## src/rtl/decode_pkg.sv

```systemverilog
// decode_pkg: shared types and encodings for the RV32I/M decode stage.
//   alu_op_t   - ALU operation selector
//   OPC_*      - major opcode values (instr[6:0])
//   IMM_*      - immediate format selector for downstream immediate generation
//   SRC_A_*    - ALU operand A source
//   RES_*      - write-back result source
//   ctrl_t     - complete control bundle produced by the decoder
package decode_pkg;

    typedef enum logic [4:0] {
        ALU_ADD, ALU_SUB, ALU_SLL, ALU_SLT, ALU_SLTU, ALU_XOR, ALU_SRL, ALU_SRA,
        ALU_OR, ALU_AND, ALU_MUL, ALU_MULH, ALU_MULHSU, ALU_MULHU,
        ALU_DIV, ALU_DIVU, ALU_REM, ALU_REMU
    } alu_op_t;

    localparam logic [6:0] OPC_LOAD   = 7'b0000011;
    localparam logic [6:0] OPC_OP_IMM = 7'b0010011;
    localparam logic [6:0] OPC_AUIPC  = 7'b0010111;
    localparam logic [6:0] OPC_STORE  = 7'b0100011;
    localparam logic [6:0] OPC_OP     = 7'b0110011;
    localparam logic [6:0] OPC_LUI    = 7'b0110111;
    localparam logic [6:0] OPC_BRANCH = 7'b1100011;
    localparam logic [6:0] OPC_JALR   = 7'b1100111;
    localparam logic [6:0] OPC_JAL    = 7'b1101111;

    localparam logic [6:0] F7_BASE   = 7'b0000000;
    localparam logic [6:0] F7_ALT    = 7'b0100000;
    localparam logic [6:0] F7_MULDIV = 7'b0000001;

    localparam logic [2:0] IMM_NONE = 3'b000;
    localparam logic [2:0] IMM_I    = 3'b001;
    localparam logic [2:0] IMM_S    = 3'b010;
    localparam logic [2:0] IMM_B    = 3'b011;
    localparam logic [2:0] IMM_U    = 3'b100;
    localparam logic [2:0] IMM_J    = 3'b101;

    localparam logic [1:0] SRC_A_RS1  = 2'd0;
    localparam logic [1:0] SRC_A_PC   = 2'd1;
    localparam logic [1:0] SRC_A_ZERO = 2'd2;

    localparam logic [1:0] RES_ALU = 2'd0;
    localparam logic [1:0] RES_MEM = 2'd1;
    localparam logic [1:0] RES_PC4 = 2'd2;

    typedef struct packed {
        logic       reg_write;
        logic [2:0] imm_src;
        logic [1:0] alu_src_a;
        logic       alu_src_b;    // 0 = rs2, 1 = immediate
        alu_op_t    alu_op;
        logic       mem_read;
        logic       mem_write;
        logic [2:0] mem_size;     // raw funct3
        logic [1:0] result_src;
        logic       branch;
        logic [2:0] branch_cond;  // raw funct3
        logic       jump;
        logic       jalr;
        logic       illegal;
    } ctrl_t;

    // Base integer op from funct3; alt selects SUB/SRA for funct3 000/101.
    function automatic alu_op_t base_alu_op(input logic [2:0] f3, input logic alt);
        case (f3)
            3'b000:  base_alu_op = alt ? ALU_SUB : ALU_ADD;
            3'b001:  base_alu_op = ALU_SLL;
            3'b010:  base_alu_op = ALU_SLT;
            3'b011:  base_alu_op = ALU_SLTU;
            3'b100:  base_alu_op = ALU_XOR;
            3'b101:  base_alu_op = alt ? ALU_SRA : ALU_SRL;
            3'b110:  base_alu_op = ALU_OR;
            default: base_alu_op = ALU_AND;
        endcase
    endfunction

    function automatic alu_op_t muldiv_alu_op(input logic [2:0] f3);
        case (f3)
            3'b000:  muldiv_alu_op = ALU_MUL;
            3'b001:  muldiv_alu_op = ALU_MULH;
            3'b010:  muldiv_alu_op = ALU_MULHSU;
            3'b011:  muldiv_alu_op = ALU_MULHU;
            3'b100:  muldiv_alu_op = ALU_DIV;
            3'b101:  muldiv_alu_op = ALU_DIVU;
            3'b110:  muldiv_alu_op = ALU_REM;
            default: muldiv_alu_op = ALU_REMU;
        endcase
    endfunction

endpackage

```

## src/rtl/ctrl_decode_comb.sv

```systemverilog
// ctrl_decode_comb: purely combinational RV32I (+ optional RV32M) control decoder.
//   instr  in   32-bit instruction word
//   ctrl   out  decoded control bundle; illegal encodings set ctrl.illegal and
//               have reg_write/mem_read/mem_write/branch/jump forced low
module ctrl_decode_comb
    import decode_pkg::*;
#(
    parameter bit EN_M = 1'b0
) (
    input  logic [31:0] instr,
    output ctrl_t       ctrl
);

    logic [6:0] opcode;
    logic [2:0] funct3;
    logic [6:0] funct7;
    logic       illegal;
    ctrl_t      c;
    logic       unused_bits;

    assign opcode      = instr[6:0];
    assign funct3      = instr[14:12];
    assign funct7      = instr[31:25];
    // Register index fields are carried by the stage, not decoded here.
    assign unused_bits = ^{instr[24:15], instr[11:7]};

    always_comb begin
        c             = '0;
        illegal       = 1'b0;
        c.mem_size    = funct3;
        c.branch_cond = funct3;
        case (opcode)
            OPC_LOAD: begin
                c.reg_write  = 1'b1;
                c.imm_src    = IMM_I;
                c.alu_src_b  = 1'b1;
                c.mem_read   = 1'b1;
                c.result_src = RES_MEM;
                illegal      = (funct3 == 3'b011) || (funct3[2:1] == 2'b11);
            end
            OPC_OP_IMM: begin
                c.reg_write = 1'b1;
                c.imm_src   = IMM_I;
                c.alu_src_b = 1'b1;
                // Only shifts use funct7; addi etc. carry immediate bits there.
                c.alu_op    = base_alu_op(funct3, (funct3 == 3'b101) && funct7[5]);
                if (funct3 == 3'b001) begin
                    illegal = (funct7 != F7_BASE);
                end else if (funct3 == 3'b101) begin
                    illegal = (funct7 != F7_BASE) && (funct7 != F7_ALT);
                end
            end
            OPC_STORE: begin
                c.imm_src   = IMM_S;
                c.alu_src_b = 1'b1;
                c.mem_write = 1'b1;
                illegal     = (funct3 > 3'b010);
            end
            OPC_OP: begin
                c.reg_write = 1'b1;
                if (funct7 == F7_BASE) begin
                    c.alu_op = base_alu_op(funct3, 1'b0);
                end else if (funct7 == F7_ALT) begin
                    c.alu_op = base_alu_op(funct3, 1'b1);
                    illegal  = (funct3 != 3'b000) && (funct3 != 3'b101);
                end else if (EN_M && (funct7 == F7_MULDIV)) begin
                    c.alu_op = muldiv_alu_op(funct3);
                end else begin
                    illegal = 1'b1;
                end
            end
            OPC_BRANCH: begin
                c.imm_src = IMM_B;
                c.branch  = 1'b1;
                c.alu_op  = ALU_SUB;
                illegal   = (funct3[2:1] == 2'b01);
            end
            OPC_LUI: begin
                c.reg_write = 1'b1;
                c.imm_src   = IMM_U;
                c.alu_src_a = SRC_A_ZERO;
                c.alu_src_b = 1'b1;
            end
            OPC_AUIPC: begin
                c.reg_write = 1'b1;
                c.imm_src   = IMM_U;
                c.alu_src_a = SRC_A_PC;
                c.alu_src_b = 1'b1;
            end
            OPC_JAL: begin
                c.reg_write  = 1'b1;
                c.imm_src    = IMM_J;
                c.alu_src_a  = SRC_A_PC;
                c.alu_src_b  = 1'b1;
                c.result_src = RES_PC4;
                c.jump       = 1'b1;
            end
            OPC_JALR: begin
                c.reg_write  = 1'b1;
                c.imm_src    = IMM_I;
                c.alu_src_a  = SRC_A_RS1;
                c.alu_src_b  = 1'b1;
                c.result_src = RES_PC4;
                c.jump       = 1'b1;
                c.jalr       = 1'b1;
                illegal      = (funct3 != 3'b000);
            end
            default: illegal = 1'b1;
        endcase

        // An illegal word still travels down the pipe but must not change state.
        if (illegal) begin
            c.reg_write = 1'b0;
            c.mem_read  = 1'b0;
            c.mem_write = 1'b0;
            c.branch    = 1'b0;
            c.jump      = 1'b0;
        end
        c.illegal = illegal;
    end

    assign ctrl = c;

endmodule

```

## src/rtl/ctrl_decode_stage.sv

```systemverilog
// ctrl_decode_stage: registered, handshaked decode stage between fetch and execute.
//   clk, rst_n          clock, asynchronous active-low reset
//   flush               synchronous kill of all buffered entries
//   in_valid/in_ready   upstream handshake carrying instr and pc
//   out_valid/out_ready downstream handshake carrying the decoded entry
//   out_ctrl            decoded control bundle
//   out_rd/rs1/rs2      register indices taken from the instruction
//   out_pc, out_instr   pass-through of pc and the raw word
//
// Handshake: a beat moves on a rising edge where valid && ready are both high.
// A producer holds valid and its payload until that edge; ready never depends on
// valid from the same side. out_* payload is stable while out_valid && !out_ready.
// With SKID=1 in_ready is a register (= skid empty); with SKID=0 it is
// !out_valid || out_ready.
module ctrl_decode_stage
    import decode_pkg::*;
#(
    parameter int XLEN = 32,
    parameter bit EN_M = 1'b0,
    parameter bit SKID = 1'b1
) (
    input  logic            clk,
    input  logic            rst_n,
    input  logic            flush,
    input  logic            in_valid,
    output logic            in_ready,
    input  logic [31:0]     instr,
    input  logic [XLEN-1:0] pc,
    output logic            out_valid,
    input  logic            out_ready,
    output ctrl_t           out_ctrl,
    output logic [4:0]      out_rd,
    output logic [4:0]      out_rs1,
    output logic [4:0]      out_rs2,
    output logic [XLEN-1:0] out_pc,
    output logic [31:0]     out_instr
);

    typedef struct packed {
        ctrl_t            ctrl;
        logic [4:0]       rd;
        logic [4:0]       rs1;
        logic [4:0]       rs2;
        logic [XLEN-1:0]  pc;
        logic [31:0]      instr;
    } entry_t;

    ctrl_t  dec_ctrl;
    entry_t in_entry;
    entry_t out_q;
    entry_t skid_q;
    logic   out_valid_q;
    logic   skid_valid_q;
    logic   in_ready_q;
    logic   accept;

    ctrl_decode_comb #(.EN_M(EN_M)) u_decode (
        .instr (instr),
        .ctrl  (dec_ctrl)
    );

    always_comb begin
        in_entry       = '0;
        in_entry.ctrl  = dec_ctrl;
        in_entry.rd    = instr[11:7];
        in_entry.rs1   = instr[19:15];
        in_entry.rs2   = instr[24:20];
        in_entry.pc    = pc;
        in_entry.instr = instr;
    end

    assign in_ready = SKID ? in_ready_q : (!out_valid_q || out_ready);
    assign accept   = in_valid && in_ready;

    // The skid slot is only written when the output is stalled and a beat is
    // accepted; with SKID=0 in_ready is low in that situation, so it stays empty.
    always_ff @(posedge clk or negedge rst_n) begin
        if (!rst_n) begin
            out_q        <= '0;
            skid_q       <= '0;
            out_valid_q  <= 1'b0;
            skid_valid_q <= 1'b0;
            in_ready_q   <= 1'b1;
        end else if (flush) begin
            out_valid_q  <= 1'b0;
            skid_valid_q <= 1'b0;
            in_ready_q   <= 1'b1;
        end else if (!out_valid_q || out_ready) begin
            // Output slot frees this edge: the older skid entry wins over new input.
            if (skid_valid_q) begin
                out_q        <= skid_q;
                out_valid_q  <= 1'b1;
                skid_valid_q <= 1'b0;
            end else if (accept) begin
                out_q       <= in_entry;
                out_valid_q <= 1'b1;
            end else begin
                out_valid_q <= 1'b0;
            end
            in_ready_q <= 1'b1;
        end else if (accept) begin
            skid_q       <= in_entry;
            skid_valid_q <= 1'b1;
            in_ready_q   <= 1'b0;
        end
    end

    assign out_valid = out_valid_q;
    assign out_ctrl  = out_q.ctrl;
    assign out_rd    = out_q.rd;
    assign out_rs1   = out_q.rs1;
    assign out_rs2   = out_q.rs2;
    assign out_pc    = out_q.pc;
    assign out_instr = out_q.instr;

endmodule

```

## config.mk

```make
export PLATFORM = asap7
export DESIGN_NAME = ctrl_decode_stage
export DESIGN_NICKNAME = d
export VERILOG_FILES = /design/src/rtl/decode_pkg.sv /design/src/rtl/ctrl_decode_comb.sv /design/src/rtl/ctrl_decode_stage.sv
export SDC_FILE = /design/constraint.sdc
export NUM_CORES = 1
export LEC_CHECK = 0
export BUFFER_PORTS_ARGS = -buffer_cell BUFx2_ASAP7_75t_R
export CAP_MARGIN = 20
export CORE_MARGIN = 1
export CORE_UTILIZATION = 25
export CORNER = TC
export DETAILED_ROUTE_END_ITERATION = 7
export GPL_TIMING_DRIVEN = 0
export PLACE_DENSITY = 0.47
export SETUP_SLACK_MARGIN = 10.0
export SKIP_LAST_GASP = 1
export SLEW_MARGIN = 15
export SYNTH_ARGS = -nofsm -noshare
export SYNTH_HDL_FRONTEND = slang
export SYNTH_SLANG_ARGS = --single-unit
export TNS_END_PERCENT = 1
```

## constraint.sdc

```tcl
# times in ps, capacitances in fF
create_clock -name clk -period 300 [get_ports clk]
set_input_delay 60 -clock clk [delete_from_list [all_inputs] [get_ports clk]]
set_output_delay 60 -clock clk [all_outputs]
set_load 2 [all_outputs]
```

# ---- After elaboration in Yosys (flattened, before gate mapping)
# Cells that the tools add are included.
dict set report classes {
  n_lt_le_gt_ge 1
  n_eq_ne 20
  n_mux 39
  n_bitwise 2
  n_reduce_logical 23
}
# cell count
set op_table {}
lappend op_table {{$mux 105} 2}
lappend op_table {{$pmux 4 s7} 2}
lappend op_table {{$pmux 5 s7} 1}
lappend op_table {{$eq 7x6->1 const B} 4}
lappend op_table {{$mux 1} 26}
lappend op_table {{$eq 7x7->1 const B} 3}
lappend op_table {{$pmux 3 s5} 1}
lappend op_table {{$pmux 5 s3} 1}
lappend op_table {{$eq 7x5->1 const B} 2}
lappend op_table {{$reduce_or 7->1} 2}
lappend op_table {{$mux 5} 2}
lappend op_table {{$eq 3x3->1 const B} 3}
lappend op_table {{$pmux 2 s2} 2}
lappend op_table {{$eq 7x2->1 const B} 1}
lappend op_table {{$logic_not 7->1} 1}
lappend op_table {{$ne 7x6->1 const B} 1}
lappend op_table {{$pmux 1 s7} 1}
lappend op_table {{$reduce_bool 7->1} 1}
lappend op_table {{$eq 3x2->1 const B} 2}
lappend op_table {{$reduce_and 3->1} 2}
lappend op_table {{$reduce_bool 3->1} 2}
lappend op_table {{$reduce_or 2->1} 3}
lappend op_table {{$reduce_or 3->1} 2}
lappend op_table {{$logic_and 1x1->1} 4}
lappend op_table {{other kinds (11)} 14}
dict set report word_totals {
  reg_bits 210
  inputBits 69
  out_inout_bits 107
  wordCells 125
}

# ---- Logic depth before layout (Yosys ltp)
# Gate-level depths: netlist of the first run.
dict set report depth {
  ltp_word 8
  mapped_depth 7
  mapped_depth_nobuf 5
}

# ---- Cells and area by module
# From an unflattened synthesis of the first run, not the netlist that was laid out.
dict set report unflattened {
  cells_unflattened 1001
  hier_area_um2 139.866
}
# mod instances cells_each area_each_um2 seq_area_each_um2
set by_module_without_submodules {}
lappend by_module_without_submodules {ctrl_decode_stage 1 910 130.870 69.372}
lappend by_module_without_submodules {ctrl_decode_comb 1 91 8.996 0.000}

# ---- Worst setup path before layout of the first run
# Ideal clock, no wire load.
dict set report synth_path {
  path_type {input -> register}
  from {in instr[2]}
  to {reg out_q (netlist bit out_ctrl[7])}
  t_arrival_ps 251.6
  required_time_ps 274.2
  setup_slack_ps 22.6
  cell_stages 7
  cell_sequence {BUFx6f OR2x6 OR4x1 BUFx6f OR3x1 OA211x2 AOI21x1}
}
dict set report synth_via {
  elab_chain_len 5
}
# item line_no
set synth_lines {}
lappend synth_lines {{start, declared} ctrl_decode_stage.sv:27} ;# input logic [31:0] instr,
lappend synth_lines {{$eq 7x7->1} ctrl_decode_comb.sv:32} ;# case (opcode)
lappend synth_lines {{$reduce_or 2->1 (no source line)} n/a}
lappend synth_lines {{$pmux 2 s2 (*)} ctrl_decode_comb.sv:32}
lappend synth_lines {{$mux 105 (*)} ctrl_decode_stage.sv:94} ;# end else if (accept) begin
lappend synth_lines {{$mux 105 (*)} ctrl_decode_stage.sv:90} ;# if (skid_valid_q) begin
lappend synth_lines {{end signal, assigned} ctrl_decode_stage.sv:91} ;# out_q <= skid_q;
lappend synth_lines {{end signal, assigned} ctrl_decode_stage.sv:95} ;# out_q <= in_entry;
lappend synth_lines {{end, declared} ctrl_decode_stage.sv:50} ;# entry_t out_q;
# Mark *: on every way between the ends. The rest lies on a longest branch, timed or not. The select of a mux whose other input is x is not followed.
# A chain may end at the register's enable or synchronous reset.

# ---- Worst setup path in the final report of the first run
dict set report layout_path {
  from {reg out_valid_q, in the netlist out_valid}
  to {reg skid_q[92] (netlist name)}
}
dict set report layout_via {
  elab_chain_len 4
}
# item line_no
set layout_lines {}
lappend layout_lines {{start, declared} ctrl_decode_stage.sv:52} ;# logic out_valid_q;
lappend layout_lines {{start signal, assigned} ctrl_decode_stage.sv:81} ;# out_valid_q <= 1'b0;
lappend layout_lines {{start signal, assigned} ctrl_decode_stage.sv:85} ;# out_valid_q <= 1'b0;
lappend layout_lines {{start signal, assigned} ctrl_decode_stage.sv:92} ;# out_valid_q <= 1'b1;
lappend layout_lines {{$logic_not 1->1} ctrl_decode_stage.sv:88} ;# end else if (!out_valid_q || out_ready) begin
lappend layout_lines {{$logic_or 1x1->1} ctrl_decode_stage.sv:88}
lappend layout_lines {{$not 1->1 (no source line)} n/a}
lappend layout_lines {{$reduce_and 3->1 (no source line)} n/a}
lappend layout_lines {{end signal, assigned} ctrl_decode_stage.sv:102} ;# skid_q <= in_entry;
lappend layout_lines {{end, declared} ctrl_decode_stage.sv:51} ;# entry_t skid_q;
# No other way between the ends.

==> run_results.csv, run 1 <==
group,metric,value,unit
timing,timing_hold_violations_final,0,
route,post_drt_wl_per_cell,2.47,um
finish,area_added_between_synthesis_and_finish,30.3,%
timing,setup_viol,0,
timing,fin_crit_sh,95.6,%
route,via_per_inst,6.75,
critical_path,worstPathBufferInverterCount,1,
finish,final_nets,1347,
global_routing,vias_in_the_first_global_route,8660,
critical_path,crit_path_top_delay_cell,"DFFASRHQNx1_ASAP7_75t_R",
critical_path,worst-setup-path-type,"register to register",
synthesis,ys_seq_elements,169,
synthesis,yosys.area_share.simple,17.1,%
global_routing,globalRouteTotalUtil,7.28,%
outcome,outcome,"finished clean",
critical_path,family_with_the_most_delay_on_the_worst_path,"simple AND/OR/NAND/NOR gates",
global_routing,first_pass_grt_wire_length,5250,um
critical_path,crit_path_frequent_cell,"OR3x1_ASAP7_75t_R",
route,dr.first_iter.drc_count,188,
die,initial_core_util,25.4,%
placement,place_worst_setup_slack,-24.5,ps
die,coreArea,496,um^2
global_routing,grt-ovfl-total,0,
synthesis,post_synth_design_cell_area,126,um^2
critical_path,timing.critical_path.arrival,342,ps
cts,tritoncts.num_buffers,17,
timing,finalWorstSetupSlack,13.1,ps
global_routing,grt_start_max_net_pins,66,
timing,final_max_slew_viol_count,0,
synthesis,seq_area_frac_synth,50.8,%
route,first_pass_iters,4,
die,fp.dieW,24.5,um
die,num_io_pins,176,
placement,post-dp-hpwl,2610,um
power,totalPowerFinal,2.16,mW
synthesis,synth_warnings,1,
critical_path,crit_required,355,ps
synthesis,top_cells_by_instance_count_after_synthesis,"169 x DFFASRHQNx1_ASAP7_75t_R, 98 x INVx1_ASAP7_75t_R, 85 x AO21x1_ASAP7_75t_R",
critical_path,worst_setup_path_start_kind,"register",
finish,insertedDiodeCount,0,
placement,portBuffers,170,
timing,layout_min_cycle_time,287,ps
synthesis,yosysMostFrequentCell,"DFFASRHQNx1_ASAP7_75t_R",
timing,slew_headroom,58.6,%
die,chipHeight,24.5,um
die,num_rows,82,
critical_path,worst-path-max-fanout,10,
cts,cts_num_sinks,169,
job,drv_cap,0,
power,power.static_leakage,117,nW
placement,finalWeightedCongestion,0.552,
cts,clock_tree.htree_level_count,4,
route,number_of_drc_violations_after_detailed_routing,0,
synthesis,synth-compound-area-share,23.4,%
timing,finClkSkew,9.30,ps
power,power.ir.vdd_worst,0.00378,V
synthesis,synth.top_cells.by_area,"DFFASRHQNx1_ASAP7_75t_R 51%, OA211x2_ASAP7_75t_R 6.8%, AOI21x1_ASAP7_75t_R 6.5%",
cts,clk_root_buffer_cell,"BUFx8_ASAP7_75t_R",
timing,tightestPinTransition,132,ps
critical_path,cp_cell_sequence,"OR3x1 -> OR3x1 -> BUFx2 -> OR3x1 -> OAI22x1",
synthesis,synth_comb_area_leader,"compound AO/OA/AOI/OAI gates",
synthesis,post-synth-top-area-fraction,50.8,%
synthesis,share_of_the_synthesized_netlist_area_taken_by_xor_and_xnor_gates,0.127,%
route,drt-total-wl,3590,um
route,vias,9818,
route,drtAntennaViolNets,0,
finish,drive_above_1_share,35.9,%
cts,cts_tree,"built",
synthesis,post_synth_inst_count,860,
cts,max-clock-path-buffers,2,
synthesis,post-synth-top-area-cell,"DFFASRHQNx1_ASAP7_75t_R",
power,cellPowerDensity,13200,nW/um^2
critical_path,critical_path.max_stage_delay,74,ps
synthesis,yosys.area_share.adder,0,%
cts,cts.reportedPaths.clkPinSlew,15,ps
timing,max_clock_freq,3.49,GHz
critical_path,worstSetupEndpointType,"register",
timing,grt_setup_unrepaired,"yes",
synthesis,synth-main-ff-cell,"DFFASRHQNx1_ASAP7_75t_R",
synthesis,asyncSetResetFlopFracSynth,100,%
synthesis,synth.distinct_cells,34,
synthesis,synthesis.area_per_instance,0.147,um^2
cts,clk-insertion-delay-late,84,ps
min_path,hp-class,"input port to register",
die,die_area,598,um^2
worst paths after layout:
kind,start,to,slack (ps),cells after the start
min reg2reg,skid_q[85],skid_q[85],55,1
max reg2reg,out_valid,skid_q[92],13,5
max in group asynchronous,rst_n,in_ready,137,4
min,instr[2],skid_q[2],6,2
min in group asynchronous,rst_n,out_pc[17],14,3
max,out_valid,skid_q[92],13,5
kinds of logic (layout without fill, tap and decap cells):
| family | Yosys count | after routing |
|---|---|---|
| AOI/OAI and AO/OA | 269 | 269 |
| and+or+nand+nor | 236 | 236 |
| buffers and inverters | 183 | 445 |
| DFF | 169 | 169 |
| other | 2 | 170 |
| xor gates and xnor gates | 1 | 1 |
area by class of cell:
cell class	instances	area [um^2]
Fill cell	2401	332
Sequential cell	169	64.1
Multi-Input combinational cell	506	51.4
Timing Repair Buffer	231	17.7
Tie cell	170	7.44
Buffer	85	7.23
Clock buffer	20	5.89
Tap cell	164	4.78
Inverter	98	4.29
Clock inverter	11	1.46
flip-flops by register name, summed over array words and instances (netlist names):
register	count
out_rd	4
out_valid	1
out_ctrl	21
out_rs1	4
skid_valid_q	1
in_ready	1
out_rs2	4
out_pc	32
out_instr	18
skid_q	83
cells in the final DEF, fill, tap and decap left out, types with 2 or more instances in the layout:
cell                      instances
BUFx2_ASAP7_75t_R               289
DFFASRHQNx1_ASAP7_75t_R         169
TIEHIx1_ASAP7_75t_R             169
INVx1_ASAP7_75t_R                98
AO21x1_ASAP7_75t_R               85
NOR2x1_ASAP7_75t_R               81
NAND2x1_ASAP7_75t_R              73
OA211x2_ASAP7_75t_R              73
AOI21x1_ASAP7_75t_R              70
OR3x1_ASAP7_75t_R                17
BUFx16f_ASAP7_75t_R              16
OR2x2_ASAP7_75t_R                13
AND4x1_ASAP7_75t_R               12
BUFx6f_ASAP7_75t_R               12
OA21x2_ASAP7_75t_R               12
AND2x2_ASAP7_75t_R               10
OAI21x1_ASAP7_75t_R              10
AND3x1_ASAP7_75t_R                9
BUFx3_ASAP7_75t_R                 8
OR4x1_ASAP7_75t_R                 8
AOI22x1_ASAP7_75t_R               6
OAI22x1_ASAP7_75t_R               6
BUFx4f_ASAP7_75t_R                5
AND5x1_ASAP7_75t_R                4
AOI211x1_ASAP7_75t_R              3
INVx4_ASAP7_75t_R                 3
INVx3_ASAP7_75t_R                 3
NOR3x1_ASAP7_75t_R                2
NAND3x1_ASAP7_75t_R               2
BUFx8_ASAP7_75t_R                 2
BUFx10_ASAP7_75t_R                2
CKINVDCx5p33_ASAP7_75t_R          2
INVx6_ASAP7_75t_R                 2
BUFx24_ASAP7_75t_R                2
report_power, final:
part           switching, mW  internal (mW)  total, mW
sequential             0.109          0.782      0.891
combinational          0.264          0.265      0.529
clock                  0.308          0.435      0.743
through the flow:
| stage | instance area, um^2 | TNS [ps] | utilization (%) | hold WS (ps) | instances |
|---|---|---|---|---|---|
| after global placement | 151 | -16009 | 30.4 | 55.7 | 1362 |
| after detailed placement | 152 | -1885 | 30.5 | 56.1 | 1364 |
| final | 164 | 0 | 33.1 | 5.52 | 1454 |
| after CTS | 163 | 0 | 32.8 | 0.0242 | 1438 |
| after floorplan | 133 | 0 | - | 33.3 | 1028 |
| after global routing | 164 | 0 | 33.1 | 0.663 | 1454 |
layer usage:
metal	wire [um]	up-vias	part of all wire [%]	track usage (%)
M7	0	-	0	0
M2	1500	5718	42	17.2
M6	0	0	0	0
M4	294	92	8.2	2.70
M3	1670	489	47	13.7
M1	-	3519	-	-
M5	130	0	3.6	2.24
repair_timing:
item | 4_1_cts | 5_1_grt
pin swaps | 0 | 1
endpoints found under the hold margin | 92 | 26
endpoints found under the setup margin | 138 | 127
setup buffers | 1 | 2
resized for setup | 30 | 7
hold buffers | 42 | 14
Note: power is estimated with default switching activity, not from simulation.
==> run 2: changes to the inputs <==
--- a/config.mk
+++ b/config.mk
@@ -7,12 +7,13 @@
 export LEC_CHECK = 0
 export BUFFER_PORTS_ARGS = -buffer_cell BUFx2_ASAP7_75t_R
 export CAP_MARGIN = 20
+export CORE_ASPECT_RATIO = 1.2
 export CORE_MARGIN = 1
-export CORE_UTILIZATION = 25
+export CORE_UTILIZATION = 57
 export CORNER = TC
 export DETAILED_ROUTE_END_ITERATION = 7
 export GPL_TIMING_DRIVEN = 0
-export PLACE_DENSITY = 0.47
+export PLACE_DENSITY = 0.85
 export SETUP_SLACK_MARGIN = 10.0
 export SKIP_LAST_GASP = 1
 export SLEW_MARGIN = 15
==> constraint.sdc (replaced) <==
# times in ps, capacitances in fF
create_clock -name clk -period 320 [get_ports clk]
set_input_delay 64 -clock clk [delete_from_list [all_inputs] [get_ports clk]]
set_output_delay 64 -clock clk [all_outputs]
set_load 2 [all_outputs]
==> run_results.csv, run 2 (synthesis results as in run 1) <==
group,metric,value,unit
power,power.ir.vdd_worst,0.00430,V
critical_path,cp-endpoint,"skid_q[77]",
finish,insertedDiodeCount,0,
finish,final-seq-area,64.1,um^2
critical_path,crit_required,384,ps
critical_path,timing.critical_path.arrival,377,ps
power,power.share.sequential,45.3,%
finish,drive_above_1_share,35.6,%
die,num_io_pins,176,
placement,post-dp-hpwl,2130,um
cts,post_cts.repair.setup_buffers,0,
route,vias,9701,
timing,grt_setup_unrepaired,"yes",
critical_path,critical_path.max_stage_delay,70,ps
placement,place_worst_setup_slack,2.13,ps
finish,commonest_non_fill_non_tap_cell_in_the_layout,"BUFx2_ASAP7_75t_R",
timing,layout_min_cycle_time,313,ps
critical_path,reg_to_reg_critical_path_startpoint,"out_valid",
placement,finalWeightedCongestion,0.622,
critical_path,worst-path-max-fanout,10,
critical_path,worstSetupEndpointType,"register",
finish,postLayoutCellArea,161,um^2
finish,area_added_between_synthesis_and_finish,27.3,%
cts,cts_num_sinks,169,
global_routing,globalRouteTotalUtil,12.1,%
timing,finClkSkew,6.10,ps
cts,cts.reportedPaths.clkPinSlew,18,ps
critical_path,worst-setup-path-type,"register to register",
timing,final_max_slew_viol_count,0,
route,dr.first_iter.drc_count,322,
route,drtAntennaViolNets,0,
power,power.combinational.fraction,26.6,%
min_path,critical_hold_path_startpoint,"instr[29]",
route,post_drt_wl_per_cell,2.02,um
critical_path,r2r-end,"skid_q[77]",
placement,placedInstanceArea,151,um^2
cts,clk-insertion-delay-late,86,ps
global_routing,grt_start_max_net_pins,65,
power,cellPowerDensity,11500,nW/um^2
critical_path,crit_path_top_delay_cell,"DFFASRHQNx1_ASAP7_75t_R",
finish,most_frequent_cells_in_the_layout,"302 x BUFx2_ASAP7_75t_R, 169 x DFFASRHQNx1_ASAP7_75t_R, 169 x TIEHIx1_ASAP7_75t_R",
global_routing,first_pass_grt_wire_length,4480,um
outcome,outcome,"finished clean",
power,p_clk_share,28.1,%
critical_path,reg_to_reg_slack_setup,7,ps
die,num_rows,60,
finish,register_ranked_first_by_flip_flop_count,"skid_q",
die,initial_core_util,57.7,%
timing,tightestPinTransition,116,ps
cts,clock_tree.htree_level_count,4,
finish,multiInputGateArea,51.2,um^2
power,power.share.switching,33.1,%
global_routing,grt-ovfl-total,0,
route,first_pass_iters,4,
power,power.net_switching,0.609,mW
cts,clk_root_buffer_cell,"BUFx4_ASAP7_75t_R",
min_path,hp-class,"input port to register",
timing,max_clock_freq,3.19,GHz
critical_path,cp_cell_sequence,"NOR2x1 -> AND4x1 -> BUFx3 -> BUFx2 -> BUFx2 -> AO21x1",
timing,setup_viol,0,
finish,final_nets,1345,
critical_path,ff2ff_path_depth,6,
timing,fin_crit_sh,97.8,%
die,die_area,285,um^2
cts,tritoncts.num_buffers,17,
critical_path,crit_path_frequent_cell,"BUFx2_ASAP7_75t_R",
global_routing,vias_in_the_first_global_route,8810,
power,power_internal,1.23,mW
route,number_of_drc_violations_after_detailed_routing,0,
timing,timing_hold_violations_final,0,
cts,cts_tree,"built",
timing,finalWorstSetupSlack,6.98,ps
finish,filler_instances,1082,
critical_path,timing.critical_path.from,"out_valid",
job,drv_cap,0,
critical_path,worst_setup_path_start_kind,"register",
die,chipHeight,18.3,um
die,fp.dieW,15.6,um
timing,slew_headroom,63.7,%
finish,flip_flop_count_of_the_largest_register_after_layout,83,
route,drt-total-wl,2850,um
die,coreArea,219,um^2
cts,max-clock-path-buffers,2,
placement,portBuffers,170,
power,power.static_leakage,111,nW
timing,fin_worst_hold_slack,4.58,ps
route,via_per_inst,6.89,
## run 2: timing repair
action,in CTS,in global routing
hold buffers,33,23
endpoints found under the hold margin,45,23
endpoints found under the setup margin,1,86
gates resized for setup,1,0
pin swaps,0,0
## run 2: layer usage
layer  vias to the layer above  global-route usage (%)  routed length (um)
M1                        3516                       -                   -
M2                        5258                    27.4                 921
M3                         811                    25.1                1480
M4                         114                    2.73                 326
M5                           2                    4.11                 118
M6                           0                       0                   2
M7                           -                       0                   0
## run 2: layout make-up
type | count | share of cell area, %
buffer | 85 | 4.01
clock inverter | 13 | 1.33
sequential | 169 | 39.9
multi-input combinational | 506 | 31.9
timing repair buffer | 229 | 11.1
tie | 170 | 4.63
clock buffer | 18 | 2.23
tap | 120 | 2.18
inverter | 98 | 2.67
## run 2: worst min path at each step
stage	end	slack (ps)	cells past startpoint
final	skid_q[29]	5	2
after global routing	skid_q[31]	0.2	2
after CTS	skid_q[26]	0.1	2
after detailed placement	skid_q[81]	56	1
after global placement	skid_q[81]	56	1
after floorplan	in_ready	37	0
## run 2: through the flow
stage / cells / TNS, ps / utilization [%] / power [mW]
2_1_floorplan: 1028 / 0 / - / 1.16
3_3_place_gp: 1318 / -7042 / 68.3 / 1.31
3_5_place_dp: 1321 / 0 / 68.9 / 1.32
4_1_cts: 1385 / 0 / 72.6 / 1.84
5_1_grt: 1408 / 0 / 73.4 / 1.90
6_report: 1408 / 0 / 73.4 / 1.84
## run 2: critical path: cells and delay by family (launching register included)
family | cells | cell delay [ps]
simple gates | 2 | 69
compound gates | 1 | 27
flops | 1 | 70
buf+inv | 3 | 120
## run 2: power by group through the flow
stage                     logic (mW)  clock network [mW]  registers [mW]
final                          0.489               0.518           0.835
after global routing           0.514               0.539           0.843
after CTS                      0.484               0.519           0.835
after detailed placement       0.476                   0           0.847
after global placement         0.462                   0           0.847
after floorplan                0.331                   0           0.834
==> run 3: changes to the inputs <==
--- a/config.mk
+++ b/config.mk
@@ -5,6 +5,7 @@
 export SDC_FILE = /design/constraint.sdc
 export NUM_CORES = 1
 export LEC_CHECK = 0
+export ABC_CLOCK_PERIOD_IN_PS = 320
 export BUFFER_PORTS_ARGS = -buffer_cell BUFx2_ASAP7_75t_R
 export CAP_MARGIN = 20
 export CORE_ASPECT_RATIO = 1.2
@@ -13,6 +14,7 @@
 export CORNER = TC
 export DETAILED_ROUTE_END_ITERATION = 7
 export GPL_TIMING_DRIVEN = 0
+export MAX_ROUTING_LAYER = M5
 export PLACE_DENSITY = 0.85
 export SETUP_SLACK_MARGIN = 10.0
 export SKIP_LAST_GASP = 1
==> run_results.csv, run 3 (synthesis results as in run 1) <==
group,metric,value,unit
outcome,outcome,"finished clean",
timing,final_max_slew_viol_count,0,
critical_path,worst-path-max-fanout,10,
placement,finalWeightedCongestion,0.676,
global_routing,first_pass_grt_wire_length,4480,um
power,power.share.switching,33.1,%
power,p_clk_share,28.1,%
power,power.combinational.fraction,26.6,%
route,drt-total-wl,2850,um
critical_path,reg_to_reg_slack_setup,8,ps
power,power.static_leakage,111,nW
route,via_per_inst,6.83,
power,power_internal,1.23,mW
die,die_area,285,um^2
cts,clk_root_buffer_cell,"BUFx4_ASAP7_75t_R",
critical_path,crit_path_frequent_cell,"BUFx2_ASAP7_75t_R",
critical_path,ff2ff_path_depth,6,
finish,commonest_non_fill_non_tap_cell_in_the_layout,"BUFx2_ASAP7_75t_R",
finish,area_added_between_synthesis_and_finish,27.3,%
power,cellPowerDensity,11500,nW/um^2
die,num_rows,60,
finish,multiInputGateArea,51.2,um^2
cts,post_cts.repair.setup_buffers,0,
global_routing,grt_start_max_net_pins,65,
finish,insertedDiodeCount,0,
placement,portBuffers,170,
finish,final_nets,1345,
critical_path,reg_to_reg_critical_path_startpoint,"out_valid",
finish,flip_flop_count_of_the_largest_register_after_layout,83,
timing,setup_viol,0,
finish,register_ranked_first_by_flip_flop_count,"skid_q",
finish,drive_above_1_share,35.6,%
power,power.share.sequential,45.3,%
placement,post-dp-hpwl,2130,um
critical_path,crit_path_top_delay_cell,"DFFASRHQNx1_ASAP7_75t_R",
min_path,hp-class,"input port to register",
global_routing,globalRouteTotalUtil,15.8,%
cts,tritoncts.num_buffers,17,
timing,finClkSkew,5.95,ps
timing,slew_headroom,69.7,%
timing,fin_crit_sh,97.4,%
cts,cts_tree,"built",
cts,clk-insertion-delay-late,86,ps
route,post_drt_wl_per_cell,2.03,um
critical_path,r2r-end,"skid_q[77]",
critical_path,worst_setup_path_start_kind,"register",
global_routing,grt-ovfl-total,0,
power,power.net_switching,0.609,mW
timing,timing_hold_violations_final,0,
power,power.ir.vdd_worst,0.00432,V
min_path,min_delay_path_depth,2,
route,first_pass_iters,4,
min_path,hold_end,"skid_q[29]",
timing,layout_min_cycle_time,312,ps
route,number_of_drc_violations_after_detailed_routing,0,
critical_path,timing.critical_path.arrival,376,ps
route,dr.first_iter.drc_count,252,
die,fp.dieW,15.6,um
die,coreArea,219,um^2
timing,max_clock_freq,3.21,GHz
critical_path,crit_required,384,ps
route,vias,9613,
cts,max-clock-path-buffers,2,
finish,most_frequent_cells_in_the_layout,"302 x BUFx2_ASAP7_75t_R, 169 x DFFASRHQNx1_ASAP7_75t_R, 169 x TIEHIx1_ASAP7_75t_R",
critical_path,timing.critical_path.from,"out_valid",
critical_path,cp_cell_sequence,"NOR2x1 -> AND4x1 -> BUFx3 -> BUFx2 -> BUFx2 -> AO21x1",
critical_path,critical_path.max_stage_delay,70,ps
timing,finalWorstSetupSlack,8.42,ps
cts,clock_tree.htree_level_count,4,
min_path,critical_hold_path_startpoint,"instr[29]",
cts,cts.reportedPaths.clkPinSlew,18,ps
job,drv_cap,0,
route,drtAntennaViolNets,0,
timing,tightestPinTransition,97.1,ps
finish,filler_instances,1082,
timing,fin_worst_hold_slack,5.12,ps
global_routing,vias_in_the_first_global_route,8781,
die,chipHeight,18.3,um
placement,place_worst_setup_slack,2.07,ps
critical_path,worstSetupEndpointType,"register",
die,num_io_pins,176,
critical_path,worst-setup-path-type,"register to register",
timing,grt_setup_unrepaired,"yes",
finish,final-seq-area,64.1,um^2
die,initial_core_util,57.7,%
cts,cts_num_sinks,169,
-- run 3: what timing repair did --
item,4_1_cts,5_1_grt
endpoints found under the setup margin,1,88
endpoints found under the hold margin,45,23
gates resized for setup,1,0
hold buffers,33,23
pin swaps,0,0
-- run 3: metal layers --
layer | track usage, % | routed length, um | vias to the layer above
M1 | - | - | 3516
M2 | 27.7 | 931 | 5232
M3 | 25.0 | 1470 | 746
M4 | 2.50 | 326 | 119
M5 | 4.18 | 121 | 0
M6 | - | 0 | 0
M7 | - | 0 | -
-- run 3: metrics by stage --
step	utilization [%]	area, um^2	TNS (ps)	cells	total power, mW
final	73.4	161	0	1408	1.84
after global routing	73.4	161	0	1408	1.90
after CTS	72.6	159	0	1385	1.84
after detailed placement	68.9	151	0	1321	1.32
after global placement	68.3	149	-7059	1318	1.31
after floorplan	-	133	0	1028	1.16
-- run 3: cell type report --
cell class | count | share of cell area (%)
plain buffers | 85 | 4.01
clock buffers | 18 | 2.23
clock inverters | 13 | 1.33
inverters | 98 | 2.67
multi-input cells | 506 | 31.9
flip-flops and latches | 169 | 39.9
well taps | 120 | 2.18
tie cells | 170 | 4.63
repair buffers | 229 | 11.1
-- run 3: power by group through the flow --
stage / combinational [mW] / sequential, mW / clock, mW
2_1_floorplan: 0.331 / 0.834 / 0
3_3_place_gp: 0.462 / 0.847 / 0
3_5_place_dp: 0.476 / 0.847 / 0
4_1_cts: 0.484 / 0.835 / 0.519
5_1_grt: 0.514 / 0.843 / 0.539
6_report: 0.489 / 0.835 / 0.518
-- run 3: how the worst max path moves through the flow --
| stage | endpoint | slack, ps | cells past startpoint |
|---|---|---|---|
| 2_1_floorplan | out_ctrl[7] | 39 | 7 |
| 3_3_place_gp | in_ready | -170 | 1 |
| 3_5_place_dp | skid_q[93] | 2 | 7 |
| 4_1_cts | skid_q[77] | 14 | 6 |
| 5_1_grt | skid_q[77] | 3 | 6 |
| 6_report | skid_q[77] | 8 | 6 |
-- run 3: worst max-delay path: cells and delay by family, from the launching register on --
| family | cells | cell delay (ps) |
|---|---|---|
| buffers and inverters | 3 | 119 |
| AOI/OAI and AO/OA | 1 | 28 |
| DFF | 1 | 70 |
| and+or+nand+nor | 2 | 68 |
